### src/rtl/req_arbiter_4_if.sv
// Handshake bundle between the request arbiter and its requesters / downstream encoder.
// master drives requests and acknowledges; slave is the arbiter side.
interface req_arbiter_4_if;
  logic [3:0] req;
  logic       ack;
  logic       en;
  logic [3:0] y;
  logic [3:0] pending;
  logic       timeout_err;

  modport master (
    output req,
    output ack,
    input  en,
    input  y,
    input  pending,
    input  timeout_err
  );

  modport slave (
    input  req,
    input  ack,
    output en,
    output y,
    output pending,
    output timeout_err
  );
endinterface

### src/rtl/req_arbiter_4.sv
// Round-robin arbiter: sticky pending flags issued one at a time as a registered one-hot grant,
// with an ack handshake and a grant-cycle watchdog that aborts unacknowledged grants.
module req_arbiter_4 #(
  parameter int unsigned TIMEOUT = 15,
  parameter int unsigned CNT_W   = 8
) (
  input logic           clk,
  input logic           rst,
  req_arbiter_4_if.slave bus
);

  typedef enum logic [1:0] {
    IDLE    = 2'd0,
    GRANT   = 2'd1,
    RELEASE = 2'd2
  } state_e;

  state_e             state_q, state_d;
  logic [1:0]         last_idx_q, last_idx_d;
  logic [1:0]         sel_q, sel_d;
  logic [CNT_W-1:0]   cnt_q, cnt_d;
  logic [3:0]         pending_q, pending_d;
  logic [3:0]         y_q, y_d;
  logic               en_q, en_d;
  logic               timeout_err_q, timeout_err_d;

  logic [1:0]         sel_idx;
  logic               sel_found;
  logic [1:0]         cand;
  logic               timeout_hit;
  logic [3:0]         clr;

  // Search starts just after the last granted index so it is considered last.
  always_comb begin
    sel_found = 1'b0;
    sel_idx   = last_idx_q;
    cand      = '0;
    for (int unsigned i = 1; i <= 4; i++) begin
      cand = last_idx_q + 2'(i);
      if (!sel_found && pending_q[cand]) begin
        sel_found = 1'b1;
        sel_idx   = cand;
      end
    end
  end

  assign timeout_hit = (cnt_q == CNT_W'(TIMEOUT - 1));
  assign clr         = ((state_q == GRANT) && bus.ack) ? y_q : '0;

  always_ff @(posedge clk) begin
    if (rst) begin
      state_q       <= IDLE;
      last_idx_q    <= 2'd3;
      sel_q         <= '0;
      cnt_q         <= '0;
      pending_q     <= '0;
      y_q           <= '0;
      en_q          <= 1'b0;
      timeout_err_q <= 1'b0;
    end else begin
      state_q       <= state_d;
      last_idx_q    <= last_idx_d;
      sel_q         <= sel_d;
      cnt_q         <= cnt_d;
      pending_q     <= pending_d;
      y_q           <= y_d;
      en_q          <= en_d;
      timeout_err_q <= timeout_err_d;
    end
  end

  always_comb begin
    state_d = state_q;
    case (state_q)
      IDLE:    if (sel_found) state_d = GRANT;
      GRANT:   if (bus.ack || timeout_hit) state_d = RELEASE;
      RELEASE: state_d = IDLE;
      default: state_d = IDLE;
    endcase
  end

  // Next registered outputs; ack takes priority over the timeout abort.
  always_comb begin
    pending_d     = (pending_q & ~clr) | bus.req;
    en_d          = en_q;
    y_d           = y_q;
    cnt_d         = cnt_q;
    last_idx_d    = last_idx_q;
    sel_d         = sel_q;
    timeout_err_d = 1'b0;
    case (state_q)
      IDLE: begin
        if (sel_found) begin
          y_d   = 4'b0001 << sel_idx;
          en_d  = 1'b1;
          cnt_d = '0;
          sel_d = sel_idx;
        end else begin
          y_d  = '0;
          en_d = 1'b0;
        end
      end
      GRANT: begin
        if (bus.ack) begin
          en_d       = 1'b0;
          y_d        = '0;
          last_idx_d = sel_q;
        end else if (timeout_hit) begin
          en_d          = 1'b0;
          y_d           = '0;
          last_idx_d    = sel_q;
          timeout_err_d = 1'b1;
        end else begin
          cnt_d = cnt_q + 1'b1;
        end
      end
      RELEASE: begin
        en_d = 1'b0;
        y_d  = '0;
      end
      default: begin
        en_d = 1'b0;
        y_d  = '0;
      end
    endcase
  end

  assign bus.en          = en_q;
  assign bus.y           = y_q;
  assign bus.pending     = pending_q;
  assign bus.timeout_err = timeout_err_q;

endmodule

### src/flat_wrapper.sv
// flat-port wrapper written by rule: the top's interface ports become plain ports
module req_arbiter_4_flat 
#(
  parameter int unsigned TIMEOUT = 15,
  parameter int unsigned CNT_W   = 8
)
  (clk, rst, bus_req, bus_ack, bus_en, bus_y, bus_pending, bus_timeout_err);
  req_arbiter_4_if bus_i ();
  input logic clk;
  input logic rst;
  input wire logic [$bits(bus_i.req)-1:0] bus_req;
  input wire logic [$bits(bus_i.ack)-1:0] bus_ack;
  output wire logic [$bits(bus_i.en)-1:0] bus_en;
  output wire logic [$bits(bus_i.y)-1:0] bus_y;
  output wire logic [$bits(bus_i.pending)-1:0] bus_pending;
  output wire logic [$bits(bus_i.timeout_err)-1:0] bus_timeout_err;
  assign bus_i.req = bus_req;
  assign bus_i.ack = bus_ack;
  assign bus_en = bus_i.en;
  assign bus_y = bus_i.y;
  assign bus_pending = bus_i.pending;
  assign bus_timeout_err = bus_i.timeout_err;
  req_arbiter_4 #(.TIMEOUT(TIMEOUT), .CNT_W(CNT_W)) u_core (.clk(clk), .rst(rst), .bus(bus_i));
endmodule
### config.mk
export PLATFORM = ihp-sg13g2
export DESIGN_NAME = req_arbiter_4_flat
export DESIGN_NICKNAME = d
export VERILOG_FILES = /design/src/rtl/req_arbiter_4_if.sv /design/src/rtl/req_arbiter_4.sv /design/src/flat_wrapper.sv
export SDC_FILE = /design/constraint.sdc
export NUM_CORES = 1
export LEC_CHECK = 0
export BUFFER_PORTS_ARGS = -buffer_cell sg13g2_buf_2
export CORE_MARGIN = 20
export CORE_UTILIZATION = 51
export DETAILED_ROUTE_END_ITERATION = 7
export PLACE_DENSITY = 0.86
export RECOVER_POWER = 100
export SLEW_MARGIN = 30
export SYNTH_ARGS = -nofsm -noshare
export SYNTH_HDL_FRONTEND = slang
export SYNTH_SLANG_ARGS = --single-unit
### constraint.sdc
create_clock -name clk -period 1.1 [get_ports clk]
set_input_delay 0.055 -clock clk [delete_from_list [all_inputs] [get_ports clk]]
set_output_delay 0.055 -clock clk [all_outputs]
set_load 0.03 [all_outputs]
==> results.md, run 1 <==
- Number of global-route vias before repair: 1,113
- Row count: 16
- Largest stage delay on the critical path: 210 ps
- Initial antenna violation count: 0
- Clock power share: 15.1%
- Switch share: 20.2%
- Wire per inst: 22.2 µm
- DRC viols: 0
- Top Ports: 17
- Final Setup Violations: 0
- Post-Route Skew: 8.87 ps
- CP max stage cell: dfrbpq_1
- Port-buffer cells: 16
- Register area share after synthesis: 53.9%
- H-tree depth: 2
- Worst ir drop on vdd: 5.97 mV
- Register bit count reported by yosys: 24
- Outcome: finished clean
- Pwr Total: 1.79 mW
- Vias per inst: 6.04
- CTS tree: built
- Dpl cells: 189
- Max transition margin: 87.4%
- Final Hold Fails: 0
- Effective utilization at floorplan: 55.7%
- Max-fanout violation count: 0
- HP Class: primary input to register
- Yosys cell types: 27
- Mapped Cells: 132
- First-pass GRT wire length: 6.88 mm
- Routed wire length on Metal3: 1.76 mm
- CP endpoint kind: register
- Mean Syn Cell Area: 16.5 µm²
- Tap cell count: 0
- Crit path DAT: 1180 ps
- Root Buffer: buf_2
- CP Class: register to register
- Crit Path Max Fanout: 4
- CTS clk-pin slew, worst paths: 70 ps
- Die Wd: 105 µm
- WL Metal2: 2.44 mm
- Global-route total usage across every layer: 5.82%
- Initial DRC Count: 104
- DR vias: 1,238
- Bufs on Longest Clock Path: 2
- Max Fclk: 921 MHz
- Chip Height: 105 µm
- N_diodes: 0
- Hpwl dp: 3.27 mm
- Area Growth Syn to Fin: 31.2%
- Startpoint types: register
- Core area: 3920 µm²
- Grt ovf: 0
- Internal: 1.43 mW
- Flop pwr share: 69.9%
- Worst EP required: 1190 ps
- Sink Count: 24
- Mapped Area: 2180 µm²
- Clk Latency, worst-skew pair: 210 ps
- Largest net degree at the start of global routing: 9
- Wire length on Metal4: 341 µm
- GP Congestion: 0.468
- TritonCTS buffer count: 5
- Final cycle utilization of the critical path: 98.7%
- Static Leak: 81.3 nW
- CP cell instances: nor2b_2, nand4_1, buf_2, a21o_1, mux2_1, or2_1
- DP Area: 2630 µm²
- PwrDens: 626 nW/µm²
- Final Max Slew Viols: 0
- Final net count: 214
- Logic pwr share: 15.1%
- Max-cap violations: 0
- Fraction of layout cells with a size suffix above 1: 20.5%
- Post-route ant nets: 0
- Die area: 11,100 µm²
- Psw: 362 µW
- Final wirelength: 4.54 mm
- Slew @ Worst Pin: 315 ps
- Crit path time final: 1090 ps
- Synthesis Warnings: 1
- Final Cell Area: 2860 µm²
- DRT Pass-1 Iters: 6
- RSZ-0062 raised after global routing: true
- Fin cells: 205
- Setup TNS after final layout: 0 ps
-- path summary, 6_finish.rpt --
| path | start | end | slack, ps | depth (start not counted) |
|---|---|---|---|---|
| worst max register to register | u_core.cnt_q[1] | u_core.last_idx_q[0] | 10 | 6 |
| worst min-delay path | rst | u_core.cnt_q[6] | 10 | 2 |
| worst min register to register | u_core.bus.en | u_core.bus.en | 320 | 2 |
| worst max-delay path | u_core.cnt_q[1] | u_core.last_idx_q[0] | 10 | 6 |
-- cell usage after synthesis (all sizes together) --
library cell	n	area, µm²
a22oi	1	10.8
mux2	3	54.4
or3	2	25.4
nor2b	6	54.4
buf	4	30.8
nor2	15	109
a221oi	1	14.5
nand2b	3	32.7
a21oi	19	178
nand3	7	63.5
nand3b	3	38.1
inv	5	27.2
nor4	3	43.5
nand2	10	72.6
a21o	2	25.4
or2	2	18.1
tiehi	1	7.26
nor3	4	36.3
and2	3	27.2
nand4	3	32.7
and4	1	14.5
o21ai	10	90.7
dfrbpq	24	1180
-- metal layers --
layer,global-route usage (%),vias up,part of all wire (%)
Metal4,0,0,7.5
Metal2,16.5,554,54
Metal1,-,604,-
Metal5,0,-,0
Metal3,7.97,80,39
-- area by class of cell --
cell class	instances	area [µm²]
fill	182	1060
clock buffer	5	45.4
timing repair buffer	49	439
multi-input combinational	98	992
tie	24	174
inverter	5	27.2
sequential	24	1180
-- sequential cells by signal, summed over array words and instances, names as in the netlist --
name,count
u_core.bus.pending,4
u_core.state_q,2
u_core.bus.en,1
u_core.bus.timeout_err,1
u_core.cnt_q,8
u_core.last_idx_q,2
u_core.sel_q,2
u_core.bus.y,4
-- metrics by stage --
stage / utilization, % / setup WS (ps) / hold WS, ps
after floorplan: - / 23.6 / 116
after global placement: 67.2 / -6.19 / 218
after detailed placement: 67.2 / -48.9 / 217
after CTS: 70.1 / 1.56 / 11.6
after global routing: 73.1 / -56.6 / 1.69
final: 73.1 / 14.7 / 14.0
-- kinds of logic (layout without fill, tap and decap cells) --
logic type	Yosys count	after routing	share of synthesized area, %
mux	3	3	2.49
buf+inv	9	59	2.66
other cells	1	24	0.333
simple gates	62	62	26.0
flops	24	24	53.9
compound gates	33	33	14.6
-- power groups by stage --
stage / clock network (mW) / logic, mW / registers, mW
after floorplan: 0 / 0.124 / 1.29
after CTS: 0.270 / 0.242 / 1.25
final: 0.270 / 0.270 / 1.25
after global routing: 0.297 / 0.296 / 1.25
after detailed placement: 0 / 0.233 / 1.27
after global placement: 0 / 0.223 / 1.27
-- timing repair --
item	in CTS	in global routing
endpoints found under the setup margin	11	15
setup buffers	1	7
resized for setup	1	21
pin swaps	1	18
hold endpoints to repair	3	0
hold buffers	3	0
-- cell usage in the layout (no fill, tap or decap), drive strengths merged, types with 3 or more instances in the layout --
master	synthesis	layout
nand4	3	3
dfrbpq	24	24
nor2b	6	6
and2	3	3
nand3b	3	3
tiehi	1	24
dlygate4sd3	0	3
mux2	3	3
a21oi	19	19
o21ai	10	10
nor2	15	15
nand2	10	10
buf	4	51
nand2b	3	3
nor4	3	3
nand3	7	7
inv	5	5
nor3	4	4
-- worst max-delay path: cells and delay by family, from the launching register on --
kind / cells / cell delay [ps]
flops: 1 / 210
mux: 1 / 140
buf+inv: 1 / 120
simple gates: 3 / 340
compound gates: 1 / 150
Power figures use the tool's default switching activity.
==> inputs of run 2 (changes only) <==
- REMOVE_ABC_BUFFERS: default -> 1
==> run 2 against run 1 <==
  * The run now ends with negative setup slack unresolved
  * Die area unchanged
  * Hold slack worse by 5.6 ps
  * Via count is 3.0% lower
  * Non-clock buffer count up 1
  * Clock skew is 3.0 ps lower
  * Global-route usage up 0.14 points
  * Critical endpoint is now u_core.cnt_q[6]
  * Highest routed layer unchanged
==> results.md, run 2 (synthesis gave the netlist of run 1 again) <==
- Clk Latency, worst-skew pair: 200 ps
- Initial DRC Count: 85
- Crit Path Max Fanout: 6
- PwrDens: 626 nW/µm²
- Final Setup Violations: 10
- Max-fanout violation count: 0
- Largest stage delay on the critical path: 200 ps
- Final Hold Fails: 0
- First-pass GRT wire length: 7.18 mm
- Max reg flops: 8
- Startpoint types: register
- Family with the most delay on the worst path: compound AO/OA/AOI/OAI gates
- Fraction of layout cells with a size suffix above 1: 14.1%
- Commonest non-fill, non-tap cell in the layout: buf_1
- Static Leak: 83.7 nW
- CP endpoint kind: register
- Final cycle utilization of the critical path: 105%
- N_diodes: 0
- DRT Pass-1 Iters: 4
- CP Class: register to register
- DRC viols: 0
- Core area: 3920 µm²
- Effective utilization at floorplan: 55.7%
- Post-route ant nets: 0
- Die Wd: 105 µm
- TritonCTS buffer count: 5
- Tap cell count: 0
- Bufs on Longest Clock Path: 2
- H-tree depth: 2
- Top Ports: 17
- Pre-CTS worst setup slack: -45.4 ps
- Max-cap violations: 0
- Sink Count: 24
- Largest net degree at the start of global routing: 9
- Row count: 16
- Crit path DAT: 1220 ps
- Wire per inst: 22.3 µm
- Die area: 11,100 µm²
- Pwr Total: 1.78 mW
- Max Fclk: 870 MHz
- Max transition margin: 86.9%
- GP Congestion: 0.458
- Initial antenna violation count: 0
- Crit path time final: 1150 ps
- Crit-path most repeated cell: buf_2
- Global-route total usage across every layer: 5.96%
- CP cell instances: nor4_2, nand4_1, buf_2, a21oi_2, buf_2, o21ai_1, a21oi_1
- WHS: 8.41 ps
- Outcome: complete, but fails checks
- HP Class: primary input to register
- Number of global-route vias before repair: 1,174
- Root Buffer: buf_2
- Final Max Slew Viols: 0
- CP Buf/Inv Count: 2
- Post-Route Skew: 5.85 ps
- Worst EP required: 1170 ps
- Largest Register: u_core.cnt_q
- Most frequent cells in the layout: buf_1, tiehi, dfrbpq_1
- CTS tree: built
- Port-buffer cells: 16
- Hpwl dp: 3.48 mm
- Final wirelength: 4.59 mm
- Final net count: 215
- Slew @ Worst Pin: 329 ps
- Worst ir drop on vdd: 5.28 mV
- Chip Height: 105 µm
- Grt ovf: 0
- Area Growth Syn to Fin: 29.9%
- Vias per inst: 5.83
- CP max stage cell: dfrbpq_1
- Failing checks: negative setup slack
- RSZ-0062 raised after global routing: true
- DR vias: 1,201
- Final setup margin: -50.0 ps
- CTS clk-pin slew, worst paths: 70 ps
==> run 2: final cells by class <==
type	count	area, µm²
timing repair buffer	50	435
clock buffer	5	45.4
multi-input combinational	98	976
tie	24	174
fill	180	1080
inverter	5	27.2
sequential	24	1180
==> run 2: stage by stage <==
stage | area, µm² | cells | TNS (ps) | utilization [%]
after global placement | 2650 | 192 | 0 | 67.5
after global routing | 2840 | 206 | -1280 | 72.4
after floorplan | 2320 | 151 | -58.0 | -
after detailed placement | 2650 | 192 | -186 | 67.5
after CTS | 2740 | 201 | -7.58 | 69.9
final | 2840 | 206 | -215 | 72.4
==> run 2: path summary, 6_finish.rpt <==
| check | startpoint | end | slack [ps] | depth (start not counted) |
|---|---|---|---|---|
| worst max-delay path | u_core.cnt_q[5] | u_core.cnt_q[6] | -50 | 7 |
| worst min-delay path | bus_req[2] | u_core.bus.pending[2] | 8 | 3 |
| worst max register to register | u_core.cnt_q[5] | u_core.cnt_q[6] | -50 | 7 |
| worst min register to register | u_core.sel_q[1] | u_core.sel_q[1] | 320 | 2 |
==> run 2: worst reg2reg max path, delay by kind of cell, from the launching register on <==
kind	cells	stage delay [ps]
flops	1	200
simple gates	2	280
compound gates	3	310
buf+inv	2	250
==> run 2: timing repair <==
item	in CTS	in global routing
endpoints found under the setup margin	13	17
pin swaps	8	8
hold buffers	0	4
endpoints found under the hold margin	0	4
setup buffers	4	2
gates resized for setup	5	9
==> run 2: where the power goes <==
part           switching (mW)  total, mW  internal, mW
sequential             0.0240       1.25          1.22
clock                   0.173      0.264        0.0911
combinational           0.159      0.266         0.107
total                   0.355       1.78          1.42
==> run 2: metal layers <==
layer   vias up  wire, µm  track usage, %
Metal4        0       236           0.134
Metal3       50      1900            8.43
Metal2      547      2460            16.4
Metal1      604         -               -
Metal5        -         0               0
==> inputs of run 3 (changes only) <==
- TNS_END_PERCENT: default -> 1
==> run 3 against run 2 <==
  * The flow still finishes with violations (negative setup slack)
  * Routed wire length rose by 0.37%
  * Critical path depth unchanged
  * Register-to-register slack hardly changed
  * Non-clock buffer count increased by 1
  * Largest cell class unchanged
  * Combinational power is essentially flat
  * Sequential share of layout area is 0.11 points lower
  * Final cell count grew 0.49%
  * Hold slack improved by 1.5 ps
==> results.md, run 3 (synthesis gave the netlist of run 1 again) <==
- Wire per inst: 22.3 µm
- CP cell instances: nor4_2, nand4_1, buf_2, a21oi_2, buf_2, o21ai_1, a21oi_1
- Final Max Slew Viols: 0
- Final Hold Fails: 0
- Die Wd: 105 µm
- CP max stage cell: dfrbpq_1
- Worst Reg-to-Reg Cells: 7
- Final setup margin: -48.0 ps
- Final Cell Area: 2840 µm²
- Initial DRC Count: 77
- Post-route ant nets: 0
- N_diodes: 0
- Dpl cells: 192
- Fin cells: 207
- Max Fclk: 871 MHz
- Failing checks: negative setup slack
- Bufs on Longest Clock Path: 2
- Vias per inst: 5.77
- Outcome: complete, but fails checks
- Max transition margin: 87.0%
- Area Growth Syn to Fin: 30.3%
- Worst EP required: 1170 ps
- Family with the most delay on the worst path: compound AO/OA/AOI/OAI gates
- Commonest non-fill, non-tap cell in the layout: buf_1
- Die area: 11,100 µm²
- H-tree depth: 2
- DR vias: 1,194
- Slew @ Worst Pin: 326 ps
- Reg-to-Reg End: u_core.cnt_q[6]
- Fillers: 179
- Post-Route Skew: 5.37 ps
- Crit path DAT: 1220 ps
- Final net count: 216
- Crit-path most repeated cell: buf_2
- Crit Path Max Fanout: 6
- Cells on Worst Hold Path: 3
- Reg2reg start: u_core.cnt_q[5]
- Max-fanout violation count: 0
- Final wirelength: 4.61 mm
- Largest net degree at the start of global routing: 9
- Root Buffer: buf_2
- CP Depth: 7
- TritonCTS buffer count: 5
- Final Setup Violations: 10
- Worst ir drop on vdd: 5.27 mV
- R2r setup slk: -50 ps
- CP Class: register to register
- Core area: 3920 µm²
- Fraction of layout cells with a size suffix above 1: 14.0%
- RSZ-0062 raised after global routing: true
- Largest stage delay on the critical path: 200 ps
- Sink Count: 24
- DRC viols: 0
- CTS clk-pin slew, worst paths: 70 ps
- Hpwl dp: 3.48 mm
- Chip Height: 105 µm
- CP Buf/Inv Count: 2
- Top Ports: 17
- Hold EP: u_core.bus.pending[2]
- Grt ovf: 0
- Number of global-route vias before repair: 1,174
- Initial antenna violation count: 0
- CP endpoint kind: register
- Worst hold start: bus_req[2]
- Tap cell count: 0
- DP Area: 2650 µm²
- Row count: 16
- Static Leak: 83.4 nW
- Global-route total usage across every layer: 5.96%
- CTS tree: built
- Effective utilization at floorplan: 55.7%
- GP Congestion: 0.458
- Crit path time final: 1150 ps
- Port-buffer cells: 16
- Startpoint types: register
- Final cycle utilization of the critical path: 104%
- DRT Pass-1 Iters: 4
- Max-cap violations: 0
- HP Class: primary input to register
- Most frequent cells in the layout: buf_1, tiehi, dfrbpq_1
- First-pass GRT wire length: 7.18 mm
- Clk Latency, worst-skew pair: 200 ps
- Largest Register: u_core.cnt_q
- Layout Utilization: 72.5%
- Max reg flops: 8
- PwrDens: 626 nW/µm²
run 3: cell count changes in the layout (fill, tap and decap cells not counted), sizes merged:
cell	before	now
buf	51	52
run 3: timing repair:
action	CTS	global route
endpoints found under the hold margin	0	4
resized for setup	5	9
hold buffers	0	4
pin swaps	8	6
endpoints found under the setup margin	13	17
setup buffers	4	2
run 3: cell type report:
cell class | instances | area, µm² | area share (%)
flip-flops and latches | 24 | 1180 | 41.4
multi-input cells | 98 | 976 | 34.3
clock buffers | 5 | 45.4 | 1.60
repair buffers | 51 | 443 | 15.6
inverters | 5 | 27.2 | 0.957
tie cells | 24 | 174 | 6.13
run 3: per-layer routing:
metal / wire length [µm] / track usage, % / vias up
Metal3: 1900 / 8.43 / 42
Metal5: 0 / 0 / -
Metal2: 2540 / 16.4 / 546
Metal4: 172 / 0.134 / 0
Metal1: - / - / 606
run 3: stage by stage:
step	hold slack, ps	worst slack (ps)	TNS, ps	power (mW)
finish	9.93	-48.0	-227	1.78
global placement	214	19.7	0	1.49
floorplan	108	-27.9	-58.0	1.40
detailed placement	219	-45.4	-186	1.50
CTS	4.49	-5.12	-7.58	1.75
global route	11.7	-138	-1340	1.84
run 3: worst min-delay path: cells and delay by family:
family | cells | cell delay, ps
AO/OA/AOI/OAI | 1 | 40
AND/OR/NAND/NOR | 1 | 30
buffers and inverters | 1 | 60
run 3: worst max path at each step:
stage / start / end / slack, ps
after global placement: u_core.cnt_q[4] / u_core.last_idx_q[0] / 20
after global routing: u_core.cnt_q[5] / u_core.cnt_q[6] / -140
after floorplan: u_core.bus.pending[2] / u_core.cnt_q[0] / -30
after CTS: u_core.cnt_q[5] / u_core.cnt_q[6] / -5
final: u_core.cnt_q[5] / u_core.cnt_q[6] / -50
after detailed placement: u_core.cnt_q[1] / u_core.cnt_q[7] / -50
run 3: where the power goes:
part / switching (mW) / total (mW) / internal, mW
registers: 0.0240 / 1.25 / 1.22
clock network: 0.172 / 0.263 / 0.0911
logic: 0.160 / 0.269 / 0.109
